File: config.mk
export PLATFORM = ihp-sg13g2
export DESIGN_NAME = cdc_bus_tx
export DESIGN_NICKNAME = d
export VERILOG_FILES = /design/src/rtl/cdc_bus_tx.sv
export SDC_FILE = /design/constraint.sdc
export NUM_CORES = 1
export LEC_CHECK = 0
export BUFFER_PORTS_ARGS = -buffer_cell sg13g2_buf_2
export CORE_AREA = 22 22 85 88
export CTS_BUF_LIST = sg13g2_buf_16
export CTS_CLUSTER_DIAMETER = 50
export DETAILED_ROUTE_END_ITERATION = 6
export DIE_AREA = 0 0 107 110
export SETUP_SLACK_MARGIN = 0.02
export SLEW_MARGIN = 20
export SYNTH_ARGS = -nofsm -noshare
export SYNTH_HDL_FRONTEND = slang
export SYNTH_SLANG_ARGS = --single-unit
File: constraint.sdc
create_clock -name clk -period 1.71 [get_ports clk]
set_clock_uncertainty 0.15 [all_clocks]
set_input_delay 0.2565 -clock clk [delete_from_list [all_inputs] [get_ports clk]]
set_output_delay 0.2565 -clock clk [all_outputs]
set_load 0.03 [all_outputs]
File: src/rtl/cdc_bus_tx.sv
// Two-phase (toggle) request/acknowledge bus transmitter with a STAGES-deep rx_ack synchronizer.
// Optional one-word skid register enabled by defining CDC_BUS_TX_SKID_EN.
module cdc_bus_tx #(
    parameter int unsigned STAGES = 2,
    parameter int unsigned WIDTH  = 8
) (
    input  logic             clk,
    input  logic             rst_n,
    input  logic             in_valid,
    output logic             in_ready,
    input  logic [WIDTH-1:0] in_data,
    output logic             tx_req,
    output logic [WIDTH-1:0] tx_data,
    input  logic             rx_ack,
    output logic             busy
);

    typedef enum logic {
        IDLE = 1'b0,
        WAIT = 1'b1
    } state_t;

    state_t            state;
    state_t            state_nxt;
    logic [STAGES-1:0] sync;
    logic              ack_sync;
    logic              accept;
    logic              done;
    logic              tx_req_nxt;
    logic [WIDTH-1:0]  tx_data_nxt;
    logic              in_ready_nxt;
    logic              busy_nxt;
`ifdef CDC_BUS_TX_SKID_EN
    logic [WIDTH-1:0]  skid;
    logic [WIDTH-1:0]  skid_nxt;
    logic              skid_full;
    logic              skid_full_nxt;
`endif

    // rx_ack synchronizer; only the last stage feeds logic
    always_ff @(posedge clk or negedge rst_n) begin
        if (!rst_n) begin
            sync <= '0;
        end else begin
            sync <= {sync[STAGES-2:0], rx_ack};
        end
    end

    assign ack_sync = sync[STAGES-1];
    assign accept   = in_valid && in_ready;
    assign done     = (state == WAIT) && (ack_sync == tx_req);

    // State and registered outputs
    always_ff @(posedge clk or negedge rst_n) begin
        if (!rst_n) begin
            state    <= IDLE;
            tx_req   <= 1'b0;
            tx_data  <= '0;
            in_ready <= 1'b0;
            busy     <= 1'b0;
`ifdef CDC_BUS_TX_SKID_EN
            skid      <= '0;
            skid_full <= 1'b0;
`endif
        end else begin
            state    <= state_nxt;
            tx_req   <= tx_req_nxt;
            tx_data  <= tx_data_nxt;
            in_ready <= in_ready_nxt;
            busy     <= busy_nxt;
`ifdef CDC_BUS_TX_SKID_EN
            skid      <= skid_nxt;
            skid_full <= skid_full_nxt;
`endif
        end
    end

    // Next-state: a launch toggles tx_req and loads tx_data in the same edge
    always_comb begin
        state_nxt   = state;
        tx_req_nxt  = tx_req;
        tx_data_nxt = tx_data;
`ifdef CDC_BUS_TX_SKID_EN
        skid_nxt      = skid;
        skid_full_nxt = skid_full;
`endif
        if (state == IDLE) begin
`ifdef CDC_BUS_TX_SKID_EN
            // A word buffered at a plain completion edge is launched from IDLE
            if (skid_full) begin
                tx_data_nxt   = skid;
                tx_req_nxt    = !tx_req;
                state_nxt     = WAIT;
                skid_full_nxt = 1'b0;
            end else
`endif
            if (accept) begin
                tx_data_nxt = in_data;
                tx_req_nxt  = !tx_req;
                state_nxt   = WAIT;
            end
        end else begin
            if (done) begin
`ifdef CDC_BUS_TX_SKID_EN
                if (skid_full) begin
                    tx_data_nxt   = skid;
                    tx_req_nxt    = !tx_req;
                    skid_full_nxt = 1'b0;
                end else begin
                    state_nxt = IDLE;
                end
`else
                state_nxt = IDLE;
`endif
            end
`ifdef CDC_BUS_TX_SKID_EN
            if (accept) begin
                skid_nxt      = in_data;
                skid_full_nxt = 1'b1;
            end
`endif
        end

`ifdef CDC_BUS_TX_SKID_EN
        in_ready_nxt = !skid_full_nxt;
        busy_nxt     = (state_nxt == WAIT) || skid_full_nxt;
`else
        in_ready_nxt = (state_nxt == IDLE);
        busy_nxt     = (state_nxt == WAIT);
`endif
    end

endmodule

### Word-level counts from Yosys, hierarchy flattened

Index checks and enable logic that the tools add are counted.

| word-level totals | value |
|---|---|
| logic and storage cells | 15 |
| flip-flop bits (word level) | 13 |

| operators by class | value |
|---|---|
| reductions and logical operators | 4 |
| bitwise operators | 2 |
| equality and inequality tests | 1 |
| mux-type cells | 3 |

Operator list:

| cell | count |
|---|---|
| $mux W1 | 3 |
| $logic_and A1 B1 Y1 | 2 |
| $not A1 Y1 | 2 |
| $reduce_and A2 Y1 | 1 |
| $eq A1 B1 Y1 | 1 |
| $logic_not A1 Y1 | 1 |

### Depth between registers and ports, before layout

Gate-level depths: netlist of run 1.

| depth | value |
|---|---|
| depth after elaboration | 5 |
| mapped depth | 3 |
| gate-level depth less buffers | 2 |

### Worst setup path before layout of run 1

No wires, ideal clock.

| timing path | value |
|---|---|
| kind | flip-flop to flip-flop |
| start | register state |
| end | register tx_data[0] |
| slack | 771 ps |
| arrival | 666 ps |
| data required time | 1438 ps |
| path buffers | 1 |
| stages on the path, launching flop included | 4 |
| path through | dfrbpq_1 nand3b_1 buf_4 mux2_1 |

| on the way | value |
|---|---|
| cells in the longest elaborated chain, start to end | 2 |

Ends and longest elaborated chain:

| what | RTL line | RTL |
|---|---|---|
| start, declared | 23 | `state_t state;` |
| start signal, assigned | 66 | `state <= state_nxt;` |
| $not A1 Y1 (no source line) | - |  |
| $reduce_and A2 Y1 (no source line) | - |  |
| end signal, assigned | 68 | `tx_data <= tx_data_nxt;` |
| end, declared | 13 | `output logic [WIDTH-1:0] tx_data,` |

No other way between the ends.
A chain may end at the register's enable or synchronous reset.

### Final worst setup path of run 1

| timing path | value |
|---|---|
| start | register state |
| end | register tx_data[1] |

The elaborated chain is that of the path after synthesis.

==> metrics.json, run 1 <==
{
  "postSynthRegisterBits": {"value": 13},
  "largest_net_degree_at_the_start_of_global_routing": {"value": 9},
  "die_height": {"value": 110, "unit": "µm"},
  "timing_worst_setup_path_type": {"value": "flop to flop"},
  "maximum_vdd_drop": {"value": 10120, "unit": "µV"},
  "grt_setup_unrepaired": {"value": "false"},
  "holdPathStages": {"value": 0},
  "postRouteAntennaNets": {"value": 0},
  "post_route_cells_drive_above_1_share": {"value": 44.64, "unit": "%"},
  "postCtsResizedCells": {"value": 0},
  "hold_end": {"value": "sync[1]"},
  "clkLatencyLatePin": {"value": 0.12, "unit": "ns"},
  "gr-usage-metal2": {"value": 4.085, "unit": "%"},
  "syn_nets": {"value": 41},
  "ys_seq_area_share": {"value": 72.52, "unit": "%"},
  "drt_drc_violations_left": {"value": 0},
  "groute.usage.overall": {"value": 2.058, "unit": "%"},
  "worstReg2RegEnd": {"value": "tx_data[1]"},
  "start_kind": {"value": "flop"},
  "clock_tree.htree_level_count": {"value": 1},
  "post-cts-setup-buffer-count": {"value": 0},
  "maxSlewHeadroom": {"value": 91.25, "unit": "%"},
  "fanout_violations": {"value": 0},
  "clock_sinks": {"value": 13},
  "fill_cells": {"value": 276},
  "core.rowCount": {"value": 17},
  "cts.hold.buffers_added": {"value": 0},
  "worst-path-buf-inv": {"value": 1},
  "fp.dieArea": {"value": 11770, "unit": "µm²"},
  "critPathCaptureType": {"value": "flop"},
  "run_status": {"value": "completed"},
  "max_cap_viol_count": {"value": 0},
  "worst-endpoint-required": {"value": 1.56, "unit": "ns"},
  "timing.critical_path.arrival": {"value": 0.89, "unit": "ns"},
  "place_worst_setup_slack": {"value": 0.5833, "unit": "ns"},
  "report.final.hold_viol_count": {"value": 0},
  "finalSetupTns": {"value": 0, "unit": "ns"},
  "cell_area_after_synthesis": {"value": 878.2, "unit": "µm²"},
  "period_minus_slack": {"value": 1.033, "unit": "ns"},
  "p_leak": {"value": 0.1839, "unit": "µW"},
  "max_freq": {"value": 0.9679, "unit": "GHz"},
  "hold_start": {"value": "sync[0]"},
  "postRouteWirelength": {"value": 1582, "unit": "µm"},
  "cpLargestDelayFamily": {"value": "buffers and inverters"},
  "final.period_utilization": {"value": 60.42, "unit": "%"},
  "dp.final_hpwl": {"value": 1332, "unit": "µm"},
  "tapCellCount": {"value": 0},
  "start_util": {"value": 21.73, "unit": "%"},
  "core": {"value": 4041, "unit": "µm²"},
  "vias_per_cell": {"value": 5.018},
  "max_slew.worst_pin.slew": {"value": 0.2194, "unit": "ns"},
  "slowest_stage": {"value": "buf_1"},
  "slowest_stage_delay_cp": {"value": 0.21, "unit": "ns"},
  "grt_use_metal3": {"value": 4.108, "unit": "%"},
  "clock_tree.root_cell": {"value": "buf_16"},
  "rr_startpoint": {"value": "state"},
  "worst_slack": {"value": 0.6768, "unit": "ns"},
  "setup_viol_count_final": {"value": 0},
  "die_width": {"value": 107, "unit": "µm"},
  "final_cell_mix": {"value": "buf_2 (22), dfrbpq_1 (13), mux2_1 (9)"},
  "busiest_layer": {"value": "Metal3"},
  "grt.metal4_usage": {"value": 0, "unit": "%"},
  "mean_post_synth_cell_area": {"value": 30.28, "unit": "µm²"},
  "path_depth": {"value": 3},
  "setup.reg_to_reg.worst_slack": {"value": 0.68, "unit": "ns"},
  "initialDrtViolationCount": {"value": 15},
  "path_clk_slew": {"value": 0.02, "unit": "ns"},
  "detailedRoute.firstPassIterationCount": {"value": 2},
  "tritoncts.num_buffers": {"value": 3},
  "synth-warning-count": {"value": 1},
  "ioPinCount": {"value": 23},
  "design.final.nets": {"value": 69},
  "routabilityCongestion": {"value": 0.5210},
  "finalMaxSlewViolations": {"value": 0},
  "post_synth_inst_count": {"value": 29},
  "count_of_buffers_inserted_at_the_top_level_ports": {"value": 22},
  "layout.cells.most_common": {"value": "buf_2"},
  "min-delay-path-class": {"value": "flop to flop"},
  "worst-path-max-fanout": {"value": 8},
  "worstPathCellList": {"value": "nand3b_1 > buf_1 > mux2_1"},
  "antenna_violations_before_repair": {"value": 0},
  "cts.path.max_buffers": {"value": 2},
  "reg2regPathDepth": {"value": 3},
  "pwr_density_cell": {"value": 1096, "unit": "nW/µm²"},
  "grt_first_pass_wirelength": {"value": 2376, "unit": "µm"},
  "clock_tree_from_tritoncts": {"value": "built"},
  "avgRoutedWirePerCell": {"value": 28.25, "unit": "µm"},
  "synthToLayoutAreaGrowth": {"value": 38.84, "unit": "%"},
  "synth_cell_types": {"value": 8},
  "globalRouteOverflowTotal": {"value": 0},
  "via_count_of_the_first_global_routing_pass": {"value": 353},
  "antenna-diode-count": {"value": 0},
  "detailroute.via_count": {"value": 281}
}
-- synth_stat cells --
| cell type | number | area share (%) |
|---|---|---|
| dfrbpq_1 | 13 | 73 |
| mux2_1 | 9 | 19 |
| xnor2_1 | 2 | 3.3 |
| buf_4 | 1 | 1.7 |
| inv_1 | 1 | 0.62 |
| nand2_1 | 1 | 0.83 |
| nand3b_1 | 1 | 1.4 |
| o21ai_1 | 1 | 1.0 |
-- power by group --
group	switching (µW)	internal (µW)	total (µW)
sequential	45.6	590	636
clock	82.4	257	339
combinational	197	164	361
total	325	1010	1340
-- cell families after synthesis --
family                 share of synthesized area (%)
multiplexers                                   18.60
XOR/XNOR                                       3.306
AO/OA/AOI/OAI                                  1.033
AND/OR/NAND/NOR                                2.273
flip-flops                                     72.52
buffers and inverters                          2.273
-- metrics by stage --
step           hold WS [ns]  total power [µW]  cell area (µm²)  util (%)  instances
3_3_place_gp        0.03459              1008             1078     26.67         52
6_report            0.03997              1336             1219     30.18         56
4_1_cts             0.04003              1357             1219     30.18         56
5_1_grt             0.05025              1398             1219     30.18         56
2_1_floorplan       0.03358             876.9            878.2         -         29
3_5_place_dp        0.03422              1010             1078     26.67         52
-- worst max-delay path by stage --
stage	endpoint	start	slack, ns
global route	tx_data[1]	state	0.59
global placement	tx_data[5]	in_valid	0.59
finish	tx_data[1]	state	0.68
detailed placement	tx_data[1]	in_valid	0.58
CTS	tx_data[1]	state	0.66
floorplan	tx_data[0]	state	0.77
-- routing by layer --
| metal | up-vias | wire length (µm) |
|---|---|---|
| Metal1 | 163 | - |
| Metal2 | 118 | 679 |
| Metal3 | 0 | 903 |
| Metal4 | 0 | 0 |
| Metal5 | - | 0 |
-- registers in the layout, indices dropped and copies added (netlist names) --
| name | flops |
|---|---|
| in_ready | 1 |
| tx_data | 8 |
| state | 1 |
| sync | 2 |
| tx_req | 1 |
-- final cells by class --
class                   count  area (µm²)  area share, %
repair buffers             24       214.1          17.56
multi-input cells          14       221.4          18.15
clock inverters             1       5.443         0.4464
flip-flops and latches     13       636.9          52.23
clock buffers               3       136.1          11.16
inverters                   1       5.443         0.4464
No activity file was read; power rests on OpenSTA's default activity.
==> run 2, diff against run 1 <==
clock period = 1.02 ns   (was 1.71 ns; I/O delays follow)
==> run 2 against run 1 <==
Clock power increased by 69%; hold slack better by 0.00057 ns; final cell count is 3.6% higher; utilization is 1.2 points higher; via count rose by 4.3%; worst setup slack got worse by 0.56 ns; sequential cell count unchanged; critical path type unchanged; largest power group unchanged.
==> metrics.json, run 2 (same netlist as run 1, synthesis figures left out) <==
{
  "die_width": {"value": 107, "unit": "µm", "change": "unchanged"},
  "timing.critical_path.arrival": {"value": 0.76, "unit": "ns", "change": "-0.13 ns"},
  "routabilityCongestion": {"value": 0.5179, "change": "-0.60%"},
  "critPathCaptureType": {"value": "flop"},
  "finalSetupTns": {"value": 0, "unit": "ns", "change": "unchanged"},
  "core": {"value": 4041, "unit": "µm²", "change": "unchanged"},
  "cts.path.max_buffers": {"value": 2, "change": "unchanged"},
  "grt_first_pass_wirelength": {"value": 2505, "unit": "µm", "change": "+5.4%"},
  "antenna_violations_before_repair": {"value": 0, "change": "unchanged"},
  "reg2regPathDepth": {"value": 3, "change": "unchanged"},
  "clock_tree.root_cell": {"value": "buf_16"},
  "max_flop_register": {"value": "tx_data"},
  "largest_register_ffs": {"value": 8, "change": "unchanged"},
  "max_slew.worst_pin.slew": {"value": 0.1349, "unit": "ns", "change": "-0.08444 ns"},
  "min-delay-path-class": {"value": "flop to flop"},
  "postRouteWirelength": {"value": 1663, "unit": "µm", "change": "+5.1%"},
  "via_count_of_the_first_global_routing_pass": {"value": 363, "change": "+2.8%"},
  "hold_end": {"value": "sync[1]"},
  "largest_net_degree_at_the_start_of_global_routing": {"value": 9, "change": "unchanged"},
  "worstPathCellList": {"value": "nand3b_1 > buf_1 > mux2_1"},
  "postCtsResizedCells": {"value": 0, "change": "unchanged"},
  "run_status": {"value": "completed"},
  "maximum_vdd_drop": {"value": 7075, "unit": "µV", "change": "-30%"},
  "clkLatencyLatePin": {"value": 0.12, "unit": "ns", "change": "about the same"},
  "max_cap_viol_count": {"value": 0, "change": "unchanged"},
  "hold_start": {"value": "sync[0]"},
  "synthToLayoutAreaGrowth": {"value": 44.21, "unit": "%"},
  "worstReg2RegEnd": {"value": "tx_data[2]"},
  "vias_per_cell": {"value": 5.052, "change": "+0.67%"},
  "period_minus_slack": {"value": 0.9068, "unit": "ns", "change": "-0.1264 ns"},
  "final.period_utilization": {"value": 88.90, "unit": "%", "change": "+28 points"},
  "avgRoutedWirePerCell": {"value": 28.67, "unit": "µm", "change": "+1.5%"},
  "leading_registers_by_flop_count": {"value": "tx_data (8), sync (2)"},
  "start_kind": {"value": "flop"},
  "cpLargestDelayFamily": {"value": "flip-flops"},
  "maxSlewHeadroom": {"value": 94.62, "unit": "%", "change": "+3.4 points"},
  "path_clk_slew": {"value": 0.02, "unit": "ns", "change": "about the same"},
  "die_height": {"value": 110, "unit": "µm", "change": "unchanged"},
  "postRouteAntennaNets": {"value": 0, "change": "unchanged"},
  "holdPathStages": {"value": 0, "change": "unchanged"},
  "layout.cells.most_common": {"value": "buf_2"},
  "fp.dieArea": {"value": 11770, "unit": "µm²", "change": "unchanged"},
  "tritoncts.num_buffers": {"value": 3, "change": "unchanged"},
  "ioPinCount": {"value": 23, "change": "unchanged"},
  "dp.final_hpwl": {"value": 1376, "unit": "µm", "change": "+3.3%"},
  "max_freq": {"value": 1.103, "unit": "GHz", "change": "+14%"},
  "clock_tree.htree_level_count": {"value": 1, "change": "unchanged"},
  "pwr_density_cell": {"value": 1798, "unit": "nW/µm²", "change": "+64%"},
  "clock_sinks": {"value": 13, "change": "unchanged"},
  "tapCellCount": {"value": 0, "change": "unchanged"},
  "finalMaxSlewViolations": {"value": 0, "change": "unchanged"},
  "report.final.hold_viol_count": {"value": 0, "change": "unchanged"},
  "start_util": {"value": 21.73, "unit": "%", "change": "unchanged"},
  "globalRouteOverflowTotal": {"value": 0, "change": "unchanged"},
  "setup.reg_to_reg.worst_slack": {"value": 0.11, "unit": "ns", "change": "-0.56 ns"},
  "initialDrtViolationCount": {"value": 9, "change": "-6"},
  "fill_cells": {"value": 271, "change": "-1.8%"},
  "hold_slack": {"value": 0.04054, "unit": "ns", "change": "+0.0005739 ns"},
  "worst-path-buf-inv": {"value": 1, "change": "unchanged"},
  "setup_viol_count_final": {"value": 0, "change": "unchanged"},
  "p_leak": {"value": 0.1824, "unit": "µW", "change": "-0.82%"},
  "core.rowCount": {"value": 17, "change": "unchanged"},
  "post_route_cells_drive_above_1_share": {"value": 46.55, "unit": "%", "change": "+1.9 points"},
  "grt_setup_unrepaired": {"value": "false"},
  "slowest_stage_delay_cp": {"value": 0.20, "unit": "ns", "change": "about the same"},
  "groute.usage.overall": {"value": 2.183, "unit": "%", "change": "+0.13 points"},
  "drt_drc_violations_left": {"value": 0, "change": "unchanged"},
  "worst-endpoint-required": {"value": 0.87, "unit": "ns", "change": "-0.69 ns"},
  "clock_tree_from_tritoncts": {"value": "built"},
  "worst-path-max-fanout": {"value": 4, "change": "-4"},
  "antenna-diode-count": {"value": 0, "change": "unchanged"},
  "rr_startpoint": {"value": "state"},
  "count_of_buffers_inserted_at_the_top_level_ports": {"value": 22, "change": "unchanged"},
  "fanout_violations": {"value": 0, "change": "unchanged"},
  "final_cell_mix": {"value": "buf_2 (22), dfrbpq_1 (13), mux2_1 (9)"},
  "design.final.nets": {"value": 71, "change": "+2.9%"},
  "detailroute.via_count": {"value": 293, "change": "+4.3%"},
  "timing_worst_setup_path_type": {"value": "flop to flop"},
  "slowest_stage": {"value": "dfrbpq_1"},
  "detailedRoute.firstPassIterationCount": {"value": 2, "change": "unchanged"}
}
==> run 2: routing by layer <==
metal,part of all wire [%],wire length (µm),global-route usage [%]
Metal4,0,0,0
Metal2,46,772,4.493
Metal5,0,0,0
Metal3,54,891,4.236
==> run 2: worst max-delay path by stage <==
stage	from	to	slack [ns]	cells after the start
floorplan	state	tx_data[0]	0.08	3
global placement	in_valid	tx_data[2]	0.15	4
detailed placement	state	tx_data[3]	0.13	3
CTS	state	tx_data[2]	0.11	3
global route	state	tx_data[2]	0.05	3
finish	state	tx_data[2]	0.11	3
==> run 2: through the flow <==
| step | cell area, µm² | total power (µW) | util [%] | std cells | setup slack, ns |
|---|---|---|---|---|---|
| 6_report | 1266 | 2277 | 31.34 | 58 | 0.1132 |
| 5_1_grt | 1266 | 2378 | 31.34 | 58 | 0.05135 |
| 4_1_cts | 1266 | 2310 | 31.34 | 58 | 0.1068 |
| 3_5_place_dp | 1109 | 1725 | 27.44 | 53 | 0.1293 |
| 3_3_place_gp | 1109 | 1719 | 27.44 | 53 | 0.1526 |
| 2_1_floorplan | 878.2 | 1470 | - | 29 | 0.08110 |
==> run 2: cell type report <==
class	instances	area, µm²	area share (%)
Sequential cell	13	636.9	50.29
Timing Repair Buffer	26	261.3	20.63
Multi-Input combinational cell	14	221.4	17.48
Clock buffer	3	136.1	10.74
Clock inverter	1	5.443	0.4298
Inverter	1	5.443	0.4298
==> run 2: timing repair <==
item,4_1_cts,5_1_grt
endpoints found under the hold margin,1,0
setup buffers,0,0
hold buffers,1,0
==> run 2: power by group <==
group / switching [µW] / internal, µW
registers: 77.6 / 989
clock network: 141 / 431
logic: 335 / 303
